This run uses the ASAP7 PDK with modified .lib files. The gates' delay, capacitance and power values were changed, so the results differ from those of the original ASAP7. The other PDK files (.lef, .gds, wire RC) are unchanged.

File: src/rtl/seq_det_pkg.sv
// Shared constants and sizing helper for the parametrised serial-pattern detector.
package seq_det_pkg;

    localparam int PAT_W_MIN = 2;
    localparam int PAT_W_MAX = 32;

    // Ceiling log2, never less than 1 so a counter always has at least one bit.
    function automatic int clog2(input int v);
        int r;
        r = 1;
        for (int i = 1; i < 32; i++) begin
            if ((1 << i) < v) r = i + 1;
        end
        return r;
    endfunction

endpackage

File: src/rtl/seq_detector_param_sat_counter.sv
// Saturating up-counter with synchronous clear (clear beats increment).
module sat_counter #(
    parameter int W = 8
) (
    input  logic         clk,
    input  logic         rst,
    input  logic         inc,
    input  logic         clr,
    output logic [W-1:0] cnt,
    output logic         sat
);

    logic [W-1:0] cnt_q;
    logic [W-1:0] cnt_d;

    always_comb begin
        cnt_d = cnt_q;
        if (clr) begin
            cnt_d = '0;
        end else if (inc && (cnt_q != {W{1'b1}})) begin
            cnt_d = cnt_q + W'(1);
        end
    end

    always_ff @(posedge clk or posedge rst) begin
        if (rst) begin
            cnt_q <= '0;
        end else begin
            cnt_q <= cnt_d;
        end
    end

    assign cnt = cnt_q;
    assign sat = (cnt_q == {W{1'b1}});

endmodule

File: src/rtl/seq_detector_param.sv
// Mealy detector for a run-time loadable PAT_W-bit serial pattern, with optional
// non-overlapping matching, a bit-valid qualifier, registered hit and hit counter.
module seq_detector_param
    import seq_det_pkg::*;
#(
    parameter int PAT_W = 4,
    parameter int CNT_W = 8
) (
    input  logic             clk,
    input  logic             rst,
    input  logic             cfg_load,
    input  logic [PAT_W-1:0] pattern,
    input  logic             overlap,
    input  logic             en,
    input  logic             in,
    input  logic             clr_cnt,
    output logic             out,
    output logic             out_q,
    output logic [CNT_W-1:0] match_cnt,
    output logic             cnt_sat
);

    localparam int FILL_W = clog2(PAT_W);
    localparam logic [FILL_W-1:0] FILL_FULL = FILL_W'(PAT_W - 1);

    logic [PAT_W-1:0]  pat_q, pat_d;
    logic              ovl_q, ovl_d;
    logic [PAT_W-2:0]  hist_q, hist_d;
    logic [FILL_W-1:0] fill_q, fill_d;
    logic              hit_q;
    logic [PAT_W-1:0]  window;
    logic              hit;

    // The live bit completes the window, so a hit is visible in the same cycle.
    assign window = {hist_q, in};
    assign hit    = ~rst & en & ~cfg_load & (fill_q == FILL_FULL) & (window == pat_q);

    always_comb begin
        pat_d  = pat_q;
        ovl_d  = ovl_q;
        hist_d = hist_q;
        fill_d = fill_q;
        if (cfg_load) begin
            pat_d  = pattern;
            ovl_d  = overlap;
            fill_d = '0;
        end else if (en) begin
            hist_d = window[PAT_W-2:0];
            if (hit && !ovl_q) begin
                fill_d = '0;
            end else if (fill_q != FILL_FULL) begin
                fill_d = fill_q + FILL_W'(1);
            end
        end
    end

    always_ff @(posedge clk or posedge rst) begin
        if (rst) begin
            pat_q  <= '0;
            ovl_q  <= 1'b1;
            hist_q <= '0;
            fill_q <= '0;
            hit_q  <= 1'b0;
        end else begin
            pat_q  <= pat_d;
            ovl_q  <= ovl_d;
            hist_q <= hist_d;
            fill_q <= fill_d;
            hit_q  <= hit;
        end
    end

    assign out   = hit;
    assign out_q = hit_q;

    sat_counter #(.W(CNT_W)) u_cnt (
        .clk (clk),
        .rst (rst),
        .inc (hit),
        .clr (clr_cnt),
        .cnt (match_cnt),
        .sat (cnt_sat)
    );

endmodule

File: config.mk
export PLATFORM = asap7
export DESIGN_NAME = seq_detector_param
export DESIGN_NICKNAME = d
export VERILOG_FILES = /design/src/rtl/seq_det_pkg.sv /design/src/rtl/seq_detector_param_sat_counter.sv /design/src/rtl/seq_detector_param.sv
export SDC_FILE = /design/constraint.sdc
export NUM_CORES = 1
export LEC_CHECK = 0
export ABC_AREA = 1
export BUFFER_PORTS_ARGS = -buffer_cell BUFx2_ASAP7_75t_R
export CORE_MARGIN = 1.5
export CORE_UTILIZATION = 45
export CORNER = TC
export CTS_CLUSTER_SIZE = 8
export DETAILED_ROUTE_END_ITERATION = 12
export HOLD_SLACK_MARGIN = 5.0
export PLACE_DENSITY_LB_ADDON = 0.25
export SYNTH_ARGS = -nofsm -noshare
export SYNTH_HDL_FRONTEND = slang
export SYNTH_SLANG_ARGS = --single-unit
export TC_NLDM_LIB_FILES = /design/modified/asap7sc7p5t_AO_RVT_TT_nldm_211120.lib /design/modified/asap7sc7p5t_INVBUF_RVT_TT_nldm_220122.lib /design/modified/asap7sc7p5t_OA_RVT_TT_nldm_211120.lib /design/modified/asap7sc7p5t_SIMPLE_RVT_TT_nldm_211120.lib /design/modified/asap7sc7p5t_SEQ_RVT_TT_nldm_220123.lib
File: constraint.sdc
# times in ps, capacitances in fF
create_clock -name clk -period 520 [get_ports clk]
set_input_delay 0 -clock clk [delete_from_list [all_inputs] [get_ports clk]]
set_output_delay 0 -clock clk [all_outputs]
set_load 3 [all_outputs]
File: asap7_excerpts/config.mk
# Excerpt of asap7/config.mk
# A value set with ?= is a default, which the design's own settings replace.
export DONT_USE_CELLS          = *x1p*_ASAP7* *xp*_ASAP7*
export DONT_USE_CELLS          += SDF* ICG*
export IO_PLACER_H             ?= M4
export IO_PLACER_V             ?= M5
export PLACE_DENSITY ?= 0.60
export MIN_ROUTING_LAYER       ?= M2
export MIN_CLK_ROUTING_LAYER   ?= M4
export MAX_ROUTING_LAYER       ?= M7
File: asap7_excerpts/tech.lef
# Excerpt of asap7/lef/asap7_tech_1x_201209.lef
LAYER M2
  TYPE ROUTING ;
  DIRECTION HORIZONTAL ;
  WIDTH 0.018 ;
  PITCH 0.045 0.036 ;
END M2
LAYER M3
  TYPE ROUTING ;
  DIRECTION VERTICAL ;
  PITCH 0.036 ;
  WIDTH 0.018 ;
END M3
LAYER M4
  TYPE ROUTING ;
  DIRECTION HORIZONTAL ;
  PITCH 0.048 ;
  WIDTH 0.024 ;
END M4
LAYER M5
  TYPE ROUTING ;
  DIRECTION VERTICAL ;
  PITCH 0.048 ;
  WIDTH 0.024 ;
END M5
LAYER M6
  TYPE ROUTING ;
  DIRECTION HORIZONTAL ;
  PITCH 0.064 ;
  WIDTH 0.032 ;
END M6
LAYER M7
  TYPE ROUTING ;
  DIRECTION VERTICAL ;
  PITCH 0.064 ;
  WIDTH 0.032 ;
  TYPE ROUTING ;
  DIRECTION VERTICAL ;
END M7
# Excerpt of asap7/lef/asap7sc7p5t_28_R_1x_220121a.lef
SITE asap7sc7p5t
  CLASS CORE ;
  SIZE 0.054 BY 0.270 ;
END asap7sc7p5t
File: asap7_excerpts/setRC.tcl
# Excerpt of asap7/setRC.tcl
# kohm/um and fF/um, for estimates until the routed wires are extracted.
set_layer_rc -layer M2 -resistance 4.62311E-02 -capacitance 1.84542E-01
set_layer_rc -layer M3 -resistance 3.63251E-02 -capacitance 1.53955E-01
set_layer_rc -layer M4 -resistance 2.03083E-02 -capacitance 1.89434E-01
set_layer_rc -layer M5 -resistance 1.93005E-02 -capacitance 1.71593E-01
set_layer_rc -layer M6 -resistance 1.18619E-02 -capacitance 1.76146E-01
set_layer_rc -layer M7 -resistance 1.25311E-02 -capacitance 1.47030E-01
set_wire_rc -signal -resistance 3.23151E-02 -capacitance 1.73323E-01
set_wire_rc -clock -resistance 5.13971E-02 -capacitance 1.44549E-01
File: asap7_excerpts/modified/cells.lib
/* modified .lib (not the original values) */
/* Excerpt of the modified library that the flow read. It holds, for a selection of cell families,
   the type with the most total area after synthesis of run 1. Some cells of the worst setup path
   after synthesis of run 1 are included. Delay tables are given for some arcs of that path, cut to
   the rows and columns near its slews and loads. Of an arc's conditions, only those that set its
   delay on the path are kept. The other tables are samples, cut to their first index points. All
   files have the units and conditions of the first. Everything else is left out. */
/* /design/modified/asap7sc7p5t_AO_RVT_TT_nldm_211120.lib (modified) */
library (asap7sc7p5t_AO_RVT_TT_nldm_211120) {
  delay_model : table_lookup;
  capacitive_load_unit (1,ff);
  leakage_power_unit : "1pW";
  time_unit : "1ps";
  voltage_unit : "1V";
  nom_voltage : 0.7;
  lu_table_template (delay_template_7x7_x1) {
    variable_1 : input_net_transition;
    variable_2 : total_output_net_capacitance;
  }
  cell (AOI211x1_ASAP7_75t_R) {
    area : 0.17496;
    pin (Y) {
      direction : output;
      function : "(!A1 * !B * !C) + (!A2 * !B * !C)";
      timing () {
        related_pin : "B";
        timing_sense : negative_unate;
        timing_type : combinational;
        when : "(!A1 * A2 * !C)";
        cell_fall (delay_template_7x7_x1) {
          index_1 ("10, 20");
          index_2 ("0.72, 1.44");
          values ( \
            "6.96387, 8.66936", \
            "9.14011, 11.0947" \
          );
        }
      }
    }
    pin (A1) {
      direction : input;
      capacitance : 0.689936;
    }
    pin (A2) {
      direction : input;
      capacitance : 0.760249;
    }
    pin (B) {
      direction : input;
      capacitance : 0.739764;
    }
    pin (C) {
      direction : input;
      capacitance : 0.80992;
    }
  }
  cell (AOI21x1_ASAP7_75t_R) {
    area : 0.11664;
    leakage_power () {
      value : 53.3228;
    }
    pin (Y) {
      direction : output;
      function : "(!A1 * !B) + (!A2 * !B)";
    }
    pin (A1) {
      direction : input;
      capacitance : 0.934517;
    }
    pin (A2) {
      direction : input;
      capacitance : 0.809163;
    }
    pin (B) {
      direction : input;
      capacitance : 0.952871;
    }
  }
}
/* /design/modified/asap7sc7p5t_INVBUF_RVT_TT_nldm_220122.lib (modified) */
library (asap7sc7p5t_INVBUF_RVT_TT_nldm_211120) {
  lu_table_template (delay_template_7x7_x1) {
    variable_1 : input_net_transition;
    variable_2 : total_output_net_capacitance;
  }
  cell (BUFx2_ASAP7_75t_R) {
    area : 0.0729;
    leakage_power () {
      value : 55.9347;
    }
    pin (Y) {
      direction : output;
      function : "A";
    }
    pin (A) {
      direction : input;
      capacitance : 0.470166;
    }
  }
  cell (BUFx6f_ASAP7_75t_R) {
    area : 0.1458;
    pin (Y) {
      direction : output;
      function : "A";
      timing () {
        related_pin : "A";
        timing_sense : positive_unate;
        timing_type : combinational;
        cell_rise (delay_template_7x7_x1) {
          index_1 ("10, 20");
          index_2 ("5.76, 11.52, 23.04");
          values ( \
            "18.4597, 22.6331, 30.4208", \
            "21.6896, 25.8456, 33.6263" \
          );
        }
        cell_fall (delay_template_7x7_x1) {
          index_1 ("10, 20");
          index_2 ("5.76, 11.52, 23.04");
          values ( \
            "19.5375, 23.2295, 29.8166", \
            "23.0093, 26.7018, 33.2732" \
          );
        }
      }
    }
    pin (A) {
      direction : input;
      capacitance : 1.05853;
    }
  }
  cell (INVx1_ASAP7_75t_R) {
    area : 0.04374;
    leakage_power () {
      value : 22.5099;
    }
    pin (Y) {
      direction : output;
      function : "!A";
      timing () {
        related_pin : "A";
        timing_sense : negative_unate;
        timing_type : combinational;
        cell_rise (delay_template_7x7_x1) {
          index_1 ("5, 10");
          index_2 ("0.72, 1.44");
          values ( \
            "4.07522, 5.80634", \
            "5.13262, 6.85338" \
          );
        }
      }
    }
    pin (A) {
      direction : input;
      capacitance : 0.42775;
    }
  }
}
/* /design/modified/asap7sc7p5t_OA_RVT_TT_nldm_211120.lib (modified) */
library (asap7sc7p5t_OA_RVT_TT_nldm_211120) {
  lu_table_template (delay_template_7x7_x1) {
    variable_1 : input_net_transition;
    variable_2 : total_output_net_capacitance;
  }
  cell (OAI21x1_ASAP7_75t_R) {
    area : 0.11664;
    leakage_power () {
      value : 105.064;
    }
    pin (Y) {
      direction : output;
      function : "(!A1 * !A2) + (!B)";
      timing () {
        related_pin : "A1";
        timing_sense : negative_unate;
        timing_type : combinational;
        cell_rise (delay_template_7x7_x1) {
          index_1 ("5, 10, 20");
          index_2 ("0.72, 1.44, 2.88");
          values ( \
            "8.67854, 11.0724, 15.8232", \
            "9.95282, 12.3707, 17.1515", \
            "12.596, 15.1393, 19.9368" \
          );
        }
      }
    }
    pin (A1) {
      direction : input;
      capacitance : 0.978912;
    }
    pin (A2) {
      direction : input;
      capacitance : 0.838197;
    }
    pin (B) {
      direction : input;
      capacitance : 1.10061;
    }
  }
}
/* /design/modified/asap7sc7p5t_SIMPLE_RVT_TT_nldm_211120.lib (modified) */
library (asap7sc7p5t_SIMPLE_RVT_TT_nldm_211120) {
  lu_table_template (delay_template_7x7_x1) {
    variable_1 : input_net_transition;
    variable_2 : total_output_net_capacitance;
  }
  power_lut_template (power_template_7x7_x1) {
    variable_1 : input_transition_time;
    variable_2 : total_output_net_capacitance;
  }
  cell (AND3x1_ASAP7_75t_R) {
    area : 0.08748;
    leakage_power () {
      value : 78.5928;
    }
    pin (Y) {
      direction : output;
      function : "(A * B * C)";
      timing () {
        related_pin : "A";
        timing_sense : positive_unate;
        timing_type : combinational;
        cell_rise (delay_template_7x7_x1) {
          index_1 ("5, 10, 20");
          index_2 ("0.72, 1.44");
          values ( \
            "15.3322, 17.9799", \
            "16.2393, 18.9201", \
            "18.2456, 20.8493" \
          );
        }
      }
    }
    pin (A) {
      direction : input;
      capacitance : 0.448214;
    }
    pin (B) {
      direction : input;
      capacitance : 0.420291;
    }
    pin (C) {
      direction : input;
      capacitance : 0.41974;
    }
  }
  cell (NAND2x1_ASAP7_75t_R) {
    area : 0.08748;
    leakage_power () {
      value : 47.4425;
    }
    pin (Y) {
      direction : output;
      function : "(!A) + (!B)";
      timing () {
        related_pin : "A";
        timing_sense : negative_unate;
        timing_type : combinational;
        cell_rise (delay_template_7x7_x1) {
          index_1 ("5, 10, 20");
          index_2 ("0.72, 1.44, 2.88");
          values ( \
            "7.99037, 10.2728, 14.7246", \
            "9.31123, 11.6686, 16.1055", \
            "12.128, 14.441, 18.9328" \
          );
        }
      }
      internal_power () {
        related_pin : "B";
        rise_power (power_template_7x7_x1) {
          index_1 ("5, 10, 20");
          index_2 ("0.72, 1.44");
          values ( \
            "0.12991, 0.135077", \
            "0.124799, 0.128848", \
            "0.119743, 0.122824" \
          );
        }
      }
    }
    pin (A) {
      direction : input;
      capacitance : 1.02979;
    }
    pin (B) {
      direction : input;
      capacitance : 1.02994;
    }
  }
  cell (NAND2x2_ASAP7_75t_R) {
    area : 0.1458;
    pin (Y) {
      direction : output;
      function : "(!A) + (!B)";
      timing () {
        related_pin : "B";
        timing_sense : negative_unate;
        timing_type : combinational;
        cell_rise (delay_template_7x7_x1) {
          index_1 ("5, 10, 20");
          index_2 ("1.44, 2.88, 5.76");
          values ( \
            "6.59001, 8.96087, 13.5377", \
            "7.92715, 10.2762, 14.8012", \
            "10.3571, 13.0279, 17.5571" \
          );
        }
      }
    }
    pin (A) {
      direction : input;
      capacitance : 1.99893;
    }
    pin (B) {
      direction : input;
      capacitance : 2.1211;
    }
  }
  cell (NOR2x1_ASAP7_75t_R) {
    area : 0.08748;
    leakage_power () {
      value : 48.4171;
    }
    pin (Y) {
      direction : output;
      function : "(!A * !B)";
      timing () {
        related_pin : "B";
        timing_sense : negative_unate;
        timing_type : combinational;
        cell_fall (delay_template_7x7_x1) {
          index_1 ("10, 20");
          index_2 ("0.72, 1.44");
          values ( \
            "6.43323, 8.19461", \
            "8.29429, 10.5322" \
          );
        }
      }
      internal_power () {
        related_pin : "B";
        rise_power (power_template_7x7_x1) {
          index_1 ("5, 10, 20");
          index_2 ("0.72, 1.44, 2.88");
          values ( \
            "0.216677, 0.220923, 0.223975", \
            "0.209807, 0.216342, 0.218154", \
            "0.205091, 0.208572, 0.212441" \
          );
        }
      }
    }
    pin (A) {
      direction : input;
      capacitance : 0.811102;
    }
    pin (B) {
      direction : input;
      capacitance : 0.823916;
    }
  }
  cell (TIEHIx1_ASAP7_75t_R) {
    area : 0.04374;
    leakage_power () {
      value : 0.429648;
    }
    pin (H) {
      direction : output;
      function : "1";
    }
  }
  cell (XOR2x2_ASAP7_75t_R) {
    area : 0.16038;
    leakage_power () {
      value : 167.506;
    }
    pin (Y) {
      direction : output;
      function : "(A * !B) + (!A * B)";
      timing () {
        related_pin : "A";
        timing_sense : positive_unate;
        timing_type : combinational;
        when : "!B";
        cell_rise (delay_template_7x7_x1) {
          index_1 ("5, 10, 20");
          index_2 ("1.44, 2.88");
          values ( \
            "14.7823, 17.2893", \
            "15.5564, 18.0617", \
            "16.9918, 19.4854" \
          );
        }
      }
    }
    pin (A) {
      direction : input;
      capacitance : 0.73667;
    }
    pin (B) {
      direction : input;
      capacitance : 0.777625;
    }
  }
}
/* /design/modified/asap7sc7p5t_SEQ_RVT_TT_nldm_220123.lib (modified) */
library (asap7sc7p5t_SEQ_RVT_TT_nldm_220123) {
  lu_table_template (delay_template_7x7) {
    variable_1 : input_net_transition;
    variable_2 : total_output_net_capacitance;
  }
  power_lut_template (passive_power_template_7x1) {
    variable_1 : input_transition_time;
  }
  cell (DFFASRHQNx1_ASAP7_75t_R) {
    area : 0.37908;
    leakage_power () {
      value : 178.904;
    }
    pin (QN) {
      direction : output;
      function : "IQN";
      timing () {
        related_pin : "CLK";
        timing_sense : non_unate;
        timing_type : rising_edge;
        cell_fall (delay_template_7x7) {
          index_1 ("5, 10");
          index_2 ("0.72, 1.44, 2.88");
          values ( \
            "32.9593, 36.6238, 42.3461", \
            "34.0375, 37.7105, 43.4356" \
          );
        }
      }
    }
    pin (CLK) {
      direction : input;
      capacitance : 0.310142;
      internal_power () {
        when : "(!D * !RESETN * !SETN * !QN)";
        rise_power (passive_power_template_7x1) {
          index_1 ("5, 10");
          values ( \
            "0.165549, 0.163747" \
          );
        }
      }
    }
    pin (D) {
      direction : input;
      capacitance : 0.376325;
    }
    pin (RESETN) {
      direction : input;
      capacitance : 0.495659;
    }
    pin (SETN) {
      direction : input;
      capacitance : 0.723232;
    }
    ff (IQN,IQNN) {
      clear : "!SETN";
      clocked_on : "CLK";
      next_state : "!D";
      preset : "!RESETN";
    }
  }
}
Results with the modified .lib:
==> Cells and area after synthesis of run 1, for the excerpt's cell types <==
{ "synth_cell_usage": {"columns": ["lib_cell", "n", "area_um2"], "rows": [
  ["DFFASRHQNx1", 49, 18.575],
  ["NOR2x1", 121, 10.585],
  ["NAND2x1", 58, 5.074],
  ["INVx1", 86, 3.762],
  ["AOI21x1", 27, 3.149],
  ["OAI21x1", 24, 2.799],
  ["XOR2x2", 11, 1.764],
  ["AND3x1", 15, 1.312],
  ["BUFx2", 9, 0.656],
  ["BUFx6f", 4, 0.583],
  ["NAND2x2", 2, 0.292],
  ["AOI211x1", 1, 0.175],
  ["TIEHIx1", 1, 0.044],
  ["other types (12)", 82, 10.658],
  ["all cells", 490, 59.428]
]} }

==> Slew, load and delay along the worst setup path after synthesis of run 1 <==
OpenSTA, ideal clock, no wires.
{ "synth_launch": {"kind": "register to register", "launch_clock_arrival_ps": 0.0} }
{ "synth_arcs": {"columns": ["lib_cell", "arc", "edges", "input_transition_ps", "load_fF", "cell_delay_ps", "out_arrival_ps"], "rows": [
  ["DFFASRHQNx1", "CLK->QN", "rise->fall", 0.0, 1.06, 33.6, 33.6],
  ["BUFx6f", "A->Y", "fall->fall", 15.3, 7.19, 22.3, 55.9],
  ["NAND2x2", "B->Y", "fall->rise", 12.7, 1.85, 9.3, 65.2],
  ["NOR2x1", "A->Y", "rise->fall", 14.3, 1.98, 11.6, 76.7],
  ["NAND2x1", "A->Y", "fall->rise", 14.0, 0.78, 10.6, 87.3],
  ["NOR2x1", "A->Y", "rise->fall", 11.5, 0.99, 8.4, 95.8],
  ["NAND2x1", "A->Y", "fall->rise", 9.1, 1.55, 11.8, 107.6],
  ["AOI211x1", "B->Y", "rise->fall", 15.8, 1.06, 9.1, 116.6],
  ["BUFx6f", "A->Y", "fall->fall", 18.3, 9.12, 24.6, 141.2],
  ["NOR2x2", "B->Y", "fall->rise", 14.8, 4.98, 13.2, 154.4],
  ["BUFx6f", "A->Y", "rise->rise", 19.2, 8.28, 23.2, 177.7],
  ["NOR2x1", "B->Y", "rise->fall", 16.2, 0.81, 7.8, 185.5],
  ["NOR2x1", "A->Y", "fall->rise", 9.0, 0.38, 6.6, 192.2]
]} }
{ "synth_path_end": {"arrival_time_ps": 192.2, "required_ps": 508.4, "path_slack_ps": 316.3} }

Results with the modified .lib:
==> results of run 1 <==
cells by family (layout without fill, tap and decap cells):
family / count (synthesis) / in the layout / share of synthesized area [%]
xor+xnor: 15 / 15 / 4.05
flops: 49 / 49 / 31.3
buf+inv: 109 / 144 / 10.3
simple gates: 253 / 253 / 42.3
other cells: 1 / 49 / 0.0736
compound gates: 63 / 63 / 12.0
stage by stage:
stage               hold WS [ps]  setup WS (ps)  utilization [%]
floorplan                   4.93            316                -
global placement            20.7            209             48.8
detailed placement          20.7            206             48.8
CTS                         5.10            216             50.8
global route                7.30            196             50.9
finish                      8.94            216             50.9
layout by cell type, fill, tap and decap left out, drive strengths merged, types with 9 or more instances in the layout:
cell type,n
AND2,9
AND3,15
AND4,10
AOI21,27
BUF,55
DFFASRHQN,49
INV,89
NAND2,60
NOR2,122
NOR3,34
OAI21,24
TIEHI,49
XOR2,11
metal layers:
| metal | wire length [um] | share of wire [%] |
|---|---|---|
| M3 | 521 | 52 |
| M7 | 0 | 0 |
| M4 | 48 | 4.8 |
| M2 | 411 | 41 |
| M5 | 22 | 2.2 |
| M6 | 0 | 0 |
tightest hold or removal path, delay by kind of cell:
| family | cells | cell delay, ps |
|---|---|---|
| buf+inv | 3 | 53 |
| simple gates | 2 | 16 |
| compound gates | 1 | 5 |
layout make-up:
| type | count | area (sq um) | area share [%] |
|---|---|---|---|
| repair buffers | 49 | 3.60 | 5.45 |
| clock buffers | 6 | 0.627 | 0.949 |
| inverters | 87 | 3.83 | 5.81 |
| multi-input cells | 331 | 34.7 | 52.5 |
| well taps | 84 | 2.45 | 3.71 |
| flip-flops and latches | 49 | 18.6 | 28.1 |
| tie cells | 49 | 2.14 | 3.25 |
| clock inverters | 2 | 0.117 | 0.177 |
state kept, by name (all words and copies together), names as in the netlist:
register	count
fill_q	32
ovl_q	1
pat_q	4
u_cnt.cnt	8
out_q	1
hist_q	3
how the worst max path moves through the flow:
stage	endpoint	slack (ps)	cells past startpoint
floorplan	fill_q[14]$_DFFE_PP0P_	316	12
global placement	fill_q[22]$_DFFE_PP0P_	209	10
detailed placement	fill_q[22]$_DFFE_PP0P_	206	10
CTS	fill_q[22]$_DFFE_PP0P_	216	12
global route	fill_q[23]$_DFFE_PP0P_	196	12
finish	fill_q[22]$_DFFE_PP0P_	216	12
power by group:
part / switching (uW) / internal, uW
clock network: 27.7 / 13.5
registers: 5.55 / 46.0
logic: 29.3 / 16.0
==> results by group, run 1 <==
Setup path
  • Cell family with most CP delay: simple AND/OR/NAND/NOR gates
  • Reg2reg start: fill_q[0]$_DFFE_PP0P_
  • Critical path's most frequent cell: NOR2x1
  • Crit. End Element: register
  • CP Class: reg -> reg
  • Crit-path max cell delay: 59 ps
  • CP Max Fanout: 28
  • Reg2reg path depth: 12
  • Worst Setup SP: fill_q[0]$_DFFE_PP0P_
  • Crit path cell chain: NOR2x1, INVx1, NOR2x1, NAND2x1, NOR2x1, NAND2x1, AOI211x1, BUFx3, NOR2x2, INVx3, NOR2x1, NOR2x1
  • WP buf/inv: 3
  • FF-to-FF setup slack: 216 ps
  • Req. time, crit path: 564 ps
  • Reg2Reg Capture Point: fill_q[22]$_DFFE_PP0P_
  • CP max-delay cell: BUFx3
  • Arr. time, crit path: 348 ps
  • Critical Path Source Type: register

Clock network
  • CTS max path bufs: 2
  • CTS tree: done
  • Clock sink count: 49
  • Number of hold buffers added after CTS: 25
  • Postcts setup bufs: 0
  • Clk root buf: BUFx4
  • H-Tree Depth: 2
  • CTS clk-pin slew, worst paths: 23 ps
  • Num CTS Buffers: 5
  • Worst-Skew Late Latency: 55 ps
  • Resized cells post-CTS: 0

Die
  • Core box area: 130 sq um
  • Ports: 22
  • DIE AREA: 210 sq um
  • Initial core utilization: 45.8%
  • Die X: 14.5 um
  • Die Ht: 14.5 um
  • FP Rows: 42

Worst hold path
  • Hold path depth: 6
  • Hold path start: clr_cnt
  • Worst hold-check path type: in -> reg
  • Hold Crit Endpoint: u_cnt.cnt[5]$_DFFE_PP0P_

Global route
  • GR Util M2: 13.4%
  • Largest net degree at the start of global routing: 50
  • First-pass GRT wire length: 1680 um
  • Overflow after GRT: 0
  • Vias in the first global route: 3700
  • Busiest grt layer: M2
  • Gr usage total: 6.02%
  • GR Layer Usage M3: 13.0%
  • M4 Resource Use GR: 0.995%

Synth
  • Post-synthesis sequential area ratio: 31.3%
  • Top_reg_cell synth: DFFASRHQNx1
  • Asr flop ratio synth: 100%
  • Synth unique cells: 25
  • Cell taking the most area after synthesis: DFFASRHQNx1
  • Yosys top cell area share: 31.3%
  • Top-count cell post-synth: NOR2x1
  • Synth Instances: 490
  • Warnings, synthesis: 1
  • Top cells by instance count after synthesis: 121 x NOR2x1, 86 x INVx1, 58 x NAND2x1
  • Synth area leaders: DFFASRHQNx1 31%, NOR2x1 18%, NOR3x1 9.2%, NAND2x1 8.5%, INVx1 6.3%
  • Mapped cell area: 59.4 sq um
  • Flops & latches, synth: 49
  • Post-Syn Area per Cell: 0.121 sq um

Routing
  • DRC: 0
  • Routed wire per std cell: 1.53 um
  • Initial DRC Count: 50
  • Drt via density: 5.96
  • Via count: 3914
  • Drt pass-1 iters: 2
  • Final antenna-violating net count: 0
  • Routed wire length: 1000 um

Timing
  • Min Tclk post-route: 304 ps
  • Slew Limit Headroom: 41.3%
  • Final Hold Viols: 0
  • Period utilization: 58.5%
  • RSZ-0062 raised after global routing: false
  • Max Clk Rate: 3290 MHz
  • Clock Skews: 3.78 ps
  • Final Max Tran Viols: 0
  • Worst slew pin tran: 188 ps
  • Endpoints failing setup: 0
  • Post-Route Setup TNS: 0 ps

Finish
  • Nets@finish: 583
  • Final cell count without fillers: 657
  • Antenna cells: 0
  • Final Cell Area: 66.0 sq um
  • Share of cells above drive strength 1: 15.2%
  • Area grow syn2layout: 11.1%
  • Fillcell total: 700

Place
  • IO buf count: 21
  • Dpl cells: 623
  • Final Wtd Congestion: 0.537
  • Placed wire-length estimate: 732 um
  • Post-Place Cell Area: 63.4 sq um

Power and ir drop
  • Pleak: 0.0266 uW
  • Overall power: 138 uW
  • Worst VDD drop: 0.000845 V
  • Power Dens Cells: 2090 nW/um^2

Outcome
  • Status: finished, final reports clean

Flow run
  • Max cap viols: 0
No activity file was read; power rests on OpenSTA's default activity.
==> run 2, diff against run 1 <==
- clock period: 520 -> 290 ps (I/O delays scaled with it)
Results with the modified .lib:
==> results by group, run 2 (synthesis gave the netlist of run 1 again) <==
Clock network
  • Postcts setup bufs: 0
  • Clk root buf: BUFx4
  • H-Tree Depth: 2
  • Num CTS Buffers: 5
  • CTS tree: done
  • Resized cells post-CTS: 0
  • CTS clk-pin slew, worst paths: 26 ps
  • Worst-Skew Late Latency: 57 ps
  • CTS max path bufs: 2
  • Clock sink count: 49

Finish
  • Area grow syn2layout: 11.9%
  • Fillcell total: 741
  • Nets@finish: 588
  • Commonest non-fill, non-tap cell in the layout: NOR2x1
  • Commonest cells after routing, fill and taps aside: 121 x NOR2x1, 86 x INVx1, 58 x NAND2x1
  • Top reg by flops: fill_q
  • Final Cell Area: 66.5 sq um
  • Max reg flops: 32
  • Antenna cells: 0
  • Share of cells above drive strength 1: 16.1%

Power and ir drop
  • Pleak: 0.0269 uW
  • Clk pwr share: 31.5%
  • Combinational Power Share: 32.4%
  • Flop pwr share: 36.1%
  • Power Dens Cells: 3830 nW/um^2
  • Psw: 118 uW
  • Internal power: 137 uW
  • Worst VDD drop: 0.00210 V
  • Overall power: 255 uW
  • Sw Share: 46.4%

Timing
  • Worst slew pin tran: 122 ps
  • Worst setup margin: 55.6 ps
  • Max Clk Rate: 4270 MHz
  • Period utilization: 80.8%
  • Min Tclk post-route: 234 ps
  • Min Hold Slack: 5.99 ps
  • Final Hold Viols: 0
  • Clock Skews: 4.51 ps
  • Slew Limit Headroom: 61.9%
  • Post-Route Setup TNS: 0 ps
  • RSZ-0062 raised after global routing: false
  • Endpoints failing setup: 0
  • Final Max Tran Viols: 0

Die
  • Die Ht: 14.5 um
  • Initial core utilization: 45.8%
  • Die X: 14.5 um
  • Ports: 22
  • FP Rows: 42
  • Core box area: 130 sq um
  • DIE AREA: 210 sq um

Setup path
  • Critical Path Source Type: register
  • CP Class: reg -> reg
  • Arr. time, crit path: 278 ps
  • Crit. End Element: register
  • Req. time, crit path: 334 ps
  • CP Max Fanout: 23
  • FF-to-FF setup slack: 56 ps

Global route
  • Vias in the first global route: 3813
  • Gr usage total: 6.38%
  • Overflow after GRT: 0
  • Largest net degree at the start of global routing: 32
  • First-pass GRT wire length: 1770 um

Place
  • Final Wtd Congestion: 0.552
  • Placed wire-length estimate: 764 um
  • IO buf count: 21
  • Post-Place Cell Area: 63.7 sq um
  • Pre-CTS setup slack: 56.4 ps

Routing
  • Final antenna-violating net count: 0
  • WL M2: 420 um
  • Drt via density: 6.04
  • WL M3: 548 um
  • DRC: 0
  • Via count: 3996
  • Initial DRC Count: 96
  • M4 WL: 57 um
  • Routed wire per std cell: 1.59 um
  • Drt pass-1 iters: 2
  • Routed wire length: 1050 um

Worst hold path
  • Worst hold-check path type: in -> reg

Flow run
  • Max cap viols: 0

Outcome
  • Status: finished, final reports clean
run 2: cell type report:
cell class	count	area, sq um	area share (%)
Multi-Input combinational cell	331	34.7	52.1
Tap cell	84	2.45	3.68
Tie cell	49	2.14	3.22
Timing Repair Buffer	54	4.01	6.03
Clock buffer	6	0.627	0.942
Sequential cell	49	18.6	27.9
Clock inverter	2	0.204	0.307
Inverter	87	3.83	5.76
run 2: final timing paths:
kind                                             start                       end  cells after the start
worst max-delay path            fill_q[17]$_DFFE_PP0P_    fill_q[18]$_DFFE_PP0P_                      9
worst min-delay path                           clr_cnt  u_cnt.cnt[4]$_DFFE_PP0P_                      6
worst max register to register  fill_q[17]$_DFFE_PP0P_    fill_q[18]$_DFFE_PP0P_                      9
worst min register to register   hist_q[2]$_DFFE_PP0P_     hist_q[2]$_DFFE_PP0P_                      1
max in group asynchronous                          rst    fill_q[24]$_DFFE_PP0P_                      5
min in group asynchronous                          rst      pat_q[1]$_DFFE_PP0P_                      4
run 2: per-stage QoR:
step	cells	utilization, %
2_1_floorplan	538	-
3_3_place_gp	626	49.0
3_5_place_dp	626	49.0
4_1_cts	662	51.2
5_1_grt	662	51.2
6_report	662	51.2
run 2: critical path, cell delays in order, from the launching register on:
cell,delay [ps]
DFFASRHQNx1,59
NAND2x2,16
NOR2x1,13
NAND2x1,11
NOR2x1,9
NAND2x1,13
AOI211x1,14
NOR2x2,43
INVx3,25
OAI21x1,14
run 2: routing by layer:
| metal | track usage [%] | vias to the layer above | share of wire, % |
|---|---|---|---|
| M1 | - | 1620 | - |
| M2 | 14.6 | 2218 | 40 |
| M3 | 13.5 | 136 | 52 |
| M4 | 0.995 | 22 | 5.4 |
| M5 | 1.72 | 0 | 2.5 |
| M6 | 0 | 0 | 0 |
| M7 | 0 | - | 0 |
run 2: repair_timing:
action	4_1_cts	5_1_grt
hold buffers	28	0
setup endpoints to repair	0	0
hold endpoints to repair	51	0
run 2: power groups by stage:
stage                     Clock [uW]  Combinational, uW  Sequential (uW)
after floorplan                    0               71.4             92.9
after global placement             0               77.3             94.4
after detailed placement           0               77.9             94.5
after CTS                       83.1               83.1             92.1
after global routing            89.4               88.2             93.0
final                           80.2               82.8             92.1
==> run 3, diff against run 2 <==
- clock period: 290 -> 205 ps (I/O delays scaled with it)
Results with the modified .lib:
==> results by group, run 3 (synthesis gave the netlist of run 1 again) <==
Clock network
  • CTS tree: done
  • H-Tree Depth: 2
  • CTS clk-pin slew, worst paths: 23 ps
  • CTS max path bufs: 2
  • Clock sink count: 49
  • Worst-Skew Late Latency: 56 ps
  • Clk root buf: BUFx4
  • Num CTS Buffers: 5

Power and ir drop
  • Worst VDD drop: 0.00232 V
  • Overall power: 375 uW
  • Power Dens Cells: 5210 nW/um^2
  • Pleak: 0.0320 uW

Setup path
  • CP Max Fanout: 19
  • Crit. End Element: register
  • Arr. time, crit path: 250 ps
  • CP Class: reg -> reg
  • Req. time, crit path: 250 ps
  • Critical Path Source Type: register

Timing
  • Final Hold Viols: 0
  • RSZ-0062 raised after global routing: true
  • Min Tclk post-route: 205 ps
  • Post-Route Setup TNS: 0 ps
  • Min Hold Slack: 5.43 ps
  • Worst slew pin tran: 95.1 ps
  • Slew Limit Headroom: 70.3%
  • Period utilization: 99.8%
  • Clock Skews: 3.01 ps
  • Final Max Tran Viols: 0
  • Endpoints failing setup: 0
  • Max Clk Rate: 4890 MHz

Place
  • IO buf count: 21
  • Placed wire-length estimate: 845 um
  • Dpl cells: 664
  • Final Wtd Congestion: 0.556
  • Post-Place Cell Area: 67.3 sq um

Finish
  • Final Cell Area: 72.0 sq um
  • Commonest cells after routing, fill and taps aside: 119 x NOR2x1, 85 x INVx1, 58 x NAND2x1
  • Seq. cell area: 18.6 sq um
  • Share of cells above drive strength 1: 24.2%
  • Max reg flops: 32
  • Fillcell total: 738
  • Commonest non-fill, non-tap cell in the layout: NOR2x1
  • Area of the multi-input gates: 34.9 sq um
  • Area grow syn2layout: 21.2%
  • Top reg by flops: fill_q
  • Final cell count without fillers: 716
  • Antenna cells: 0
  • Nets@finish: 642

Die
  • Core box area: 130 sq um
  • Die X: 14.5 um
  • FP Rows: 42
  • Ports: 22
  • DIE AREA: 210 sq um
  • Die Ht: 14.5 um
  • Initial core utilization: 45.8%

Routing
  • Drt via density: 5.99
  • Routed wire length: 1140 um
  • Drt pass-1 iters: 4
  • Initial DRC Count: 43
  • DRC: 0
  • WL M2: 453 um
  • WL M3: 608 um
  • Final antenna-violating net count: 0
  • M4 WL: 54 um
  • Via count: 4287
  • Routed wire per std cell: 1.60 um

Global route
  • Overflow after GRT: 0
  • Vias in the first global route: 4063
  • Largest net degree at the start of global routing: 29
  • Gr usage total: 6.77%
  • First-pass GRT wire length: 1850 um

Worst hold path
  • Worst hold-check path type: in -> async

Outcome
  • Status: finished, final reports clean

Flow run
  • Max cap viols: 0
[run 3: routing by layer]
metal | global-route usage [%] | vias to the layer above | share of wire (%)
M1 | - | 1728 | -
M2 | 14.8 | 2400 | 40
M3 | 14.6 | 133 | 53
M4 | 1.50 | 26 | 4.7
M5 | 1.77 | 0 | 2.3
M6 | 0 | 0 | 0
M7 | 0 | - | 0
[run 3: worst max-delay path, stage by stage, from the launching register on]
cell and delay (ps):
DFFASRHQNx1 44, NAND2x1 14, NOR2x1 12, NAND2x1 12, NOR2x1 8, NAND2x1 15, AOI211x1 18, BUFx6f 37
NOR3x1 14, NOR2x1 8, INVx1 4
[run 3: final cells by class]
cell class / instances / area share [%]
timing repair buffer: 108 / 12.9
inverter: 87 / 5.34
tap: 84 / 3.40
clock inverter: 2 / 0.202
sequential: 49 / 25.8
tie: 49 / 2.98
clock buffer: 6 / 0.870
multi-input combinational: 331 / 48.5
[run 3: through the flow]
| step | worst slack (ps) | utilization, % |
|---|---|---|
| final | 0.395 | 55.5 |
| after global placement | 8.65 | 51.9 |
| after CTS | 0 | 54.3 |
| after detailed placement | 5.17 | 51.9 |
| after floorplan | 1.27 | - |
| after global routing | -4.79 | 55.5 |
[run 3: where the power goes]
part | total (uW) | switching, uW | internal, uW
logic | 137 | 84.5 | 52.0
clock network | 111 | 77.0 | 33.9
registers | 128 | 11.1 | 116
[run 3: final timing paths]
| check | to | cells after the start | start | slack, ps |
|---|---|---|---|---|
| setup / recovery | fill_q[12]$_DFFE_PP0P_ | 10 | fill_q[29]$_DFFE_PP0P_ | 0.4 |
| hold / removal | u_cnt.cnt[3]$_DFFE_PP0P_ | 4 | rst | 5 |
| setup reg to reg | fill_q[12]$_DFFE_PP0P_ | 10 | fill_q[29]$_DFFE_PP0P_ | 0.4 |
| max in group asynchronous | fill_q[18]$_DFFE_PP0P_ | 5 | rst | 129 |
| hold reg to reg | hist_q[2]$_DFFE_PP0P_ | 1 | hist_q[2]$_DFFE_PP0P_ | 36 |
| min in group clk | u_cnt.cnt[4]$_DFFE_PP0P_ | 6 | clr_cnt | 7 |
[run 3: timing repair]
action	CTS	global route
setup buffers	3	13
pin swaps	0	6
gates resized for setup	2	9
endpoints found under the hold margin	54	0
hold buffers	28	0
endpoints found under the setup margin	1	23
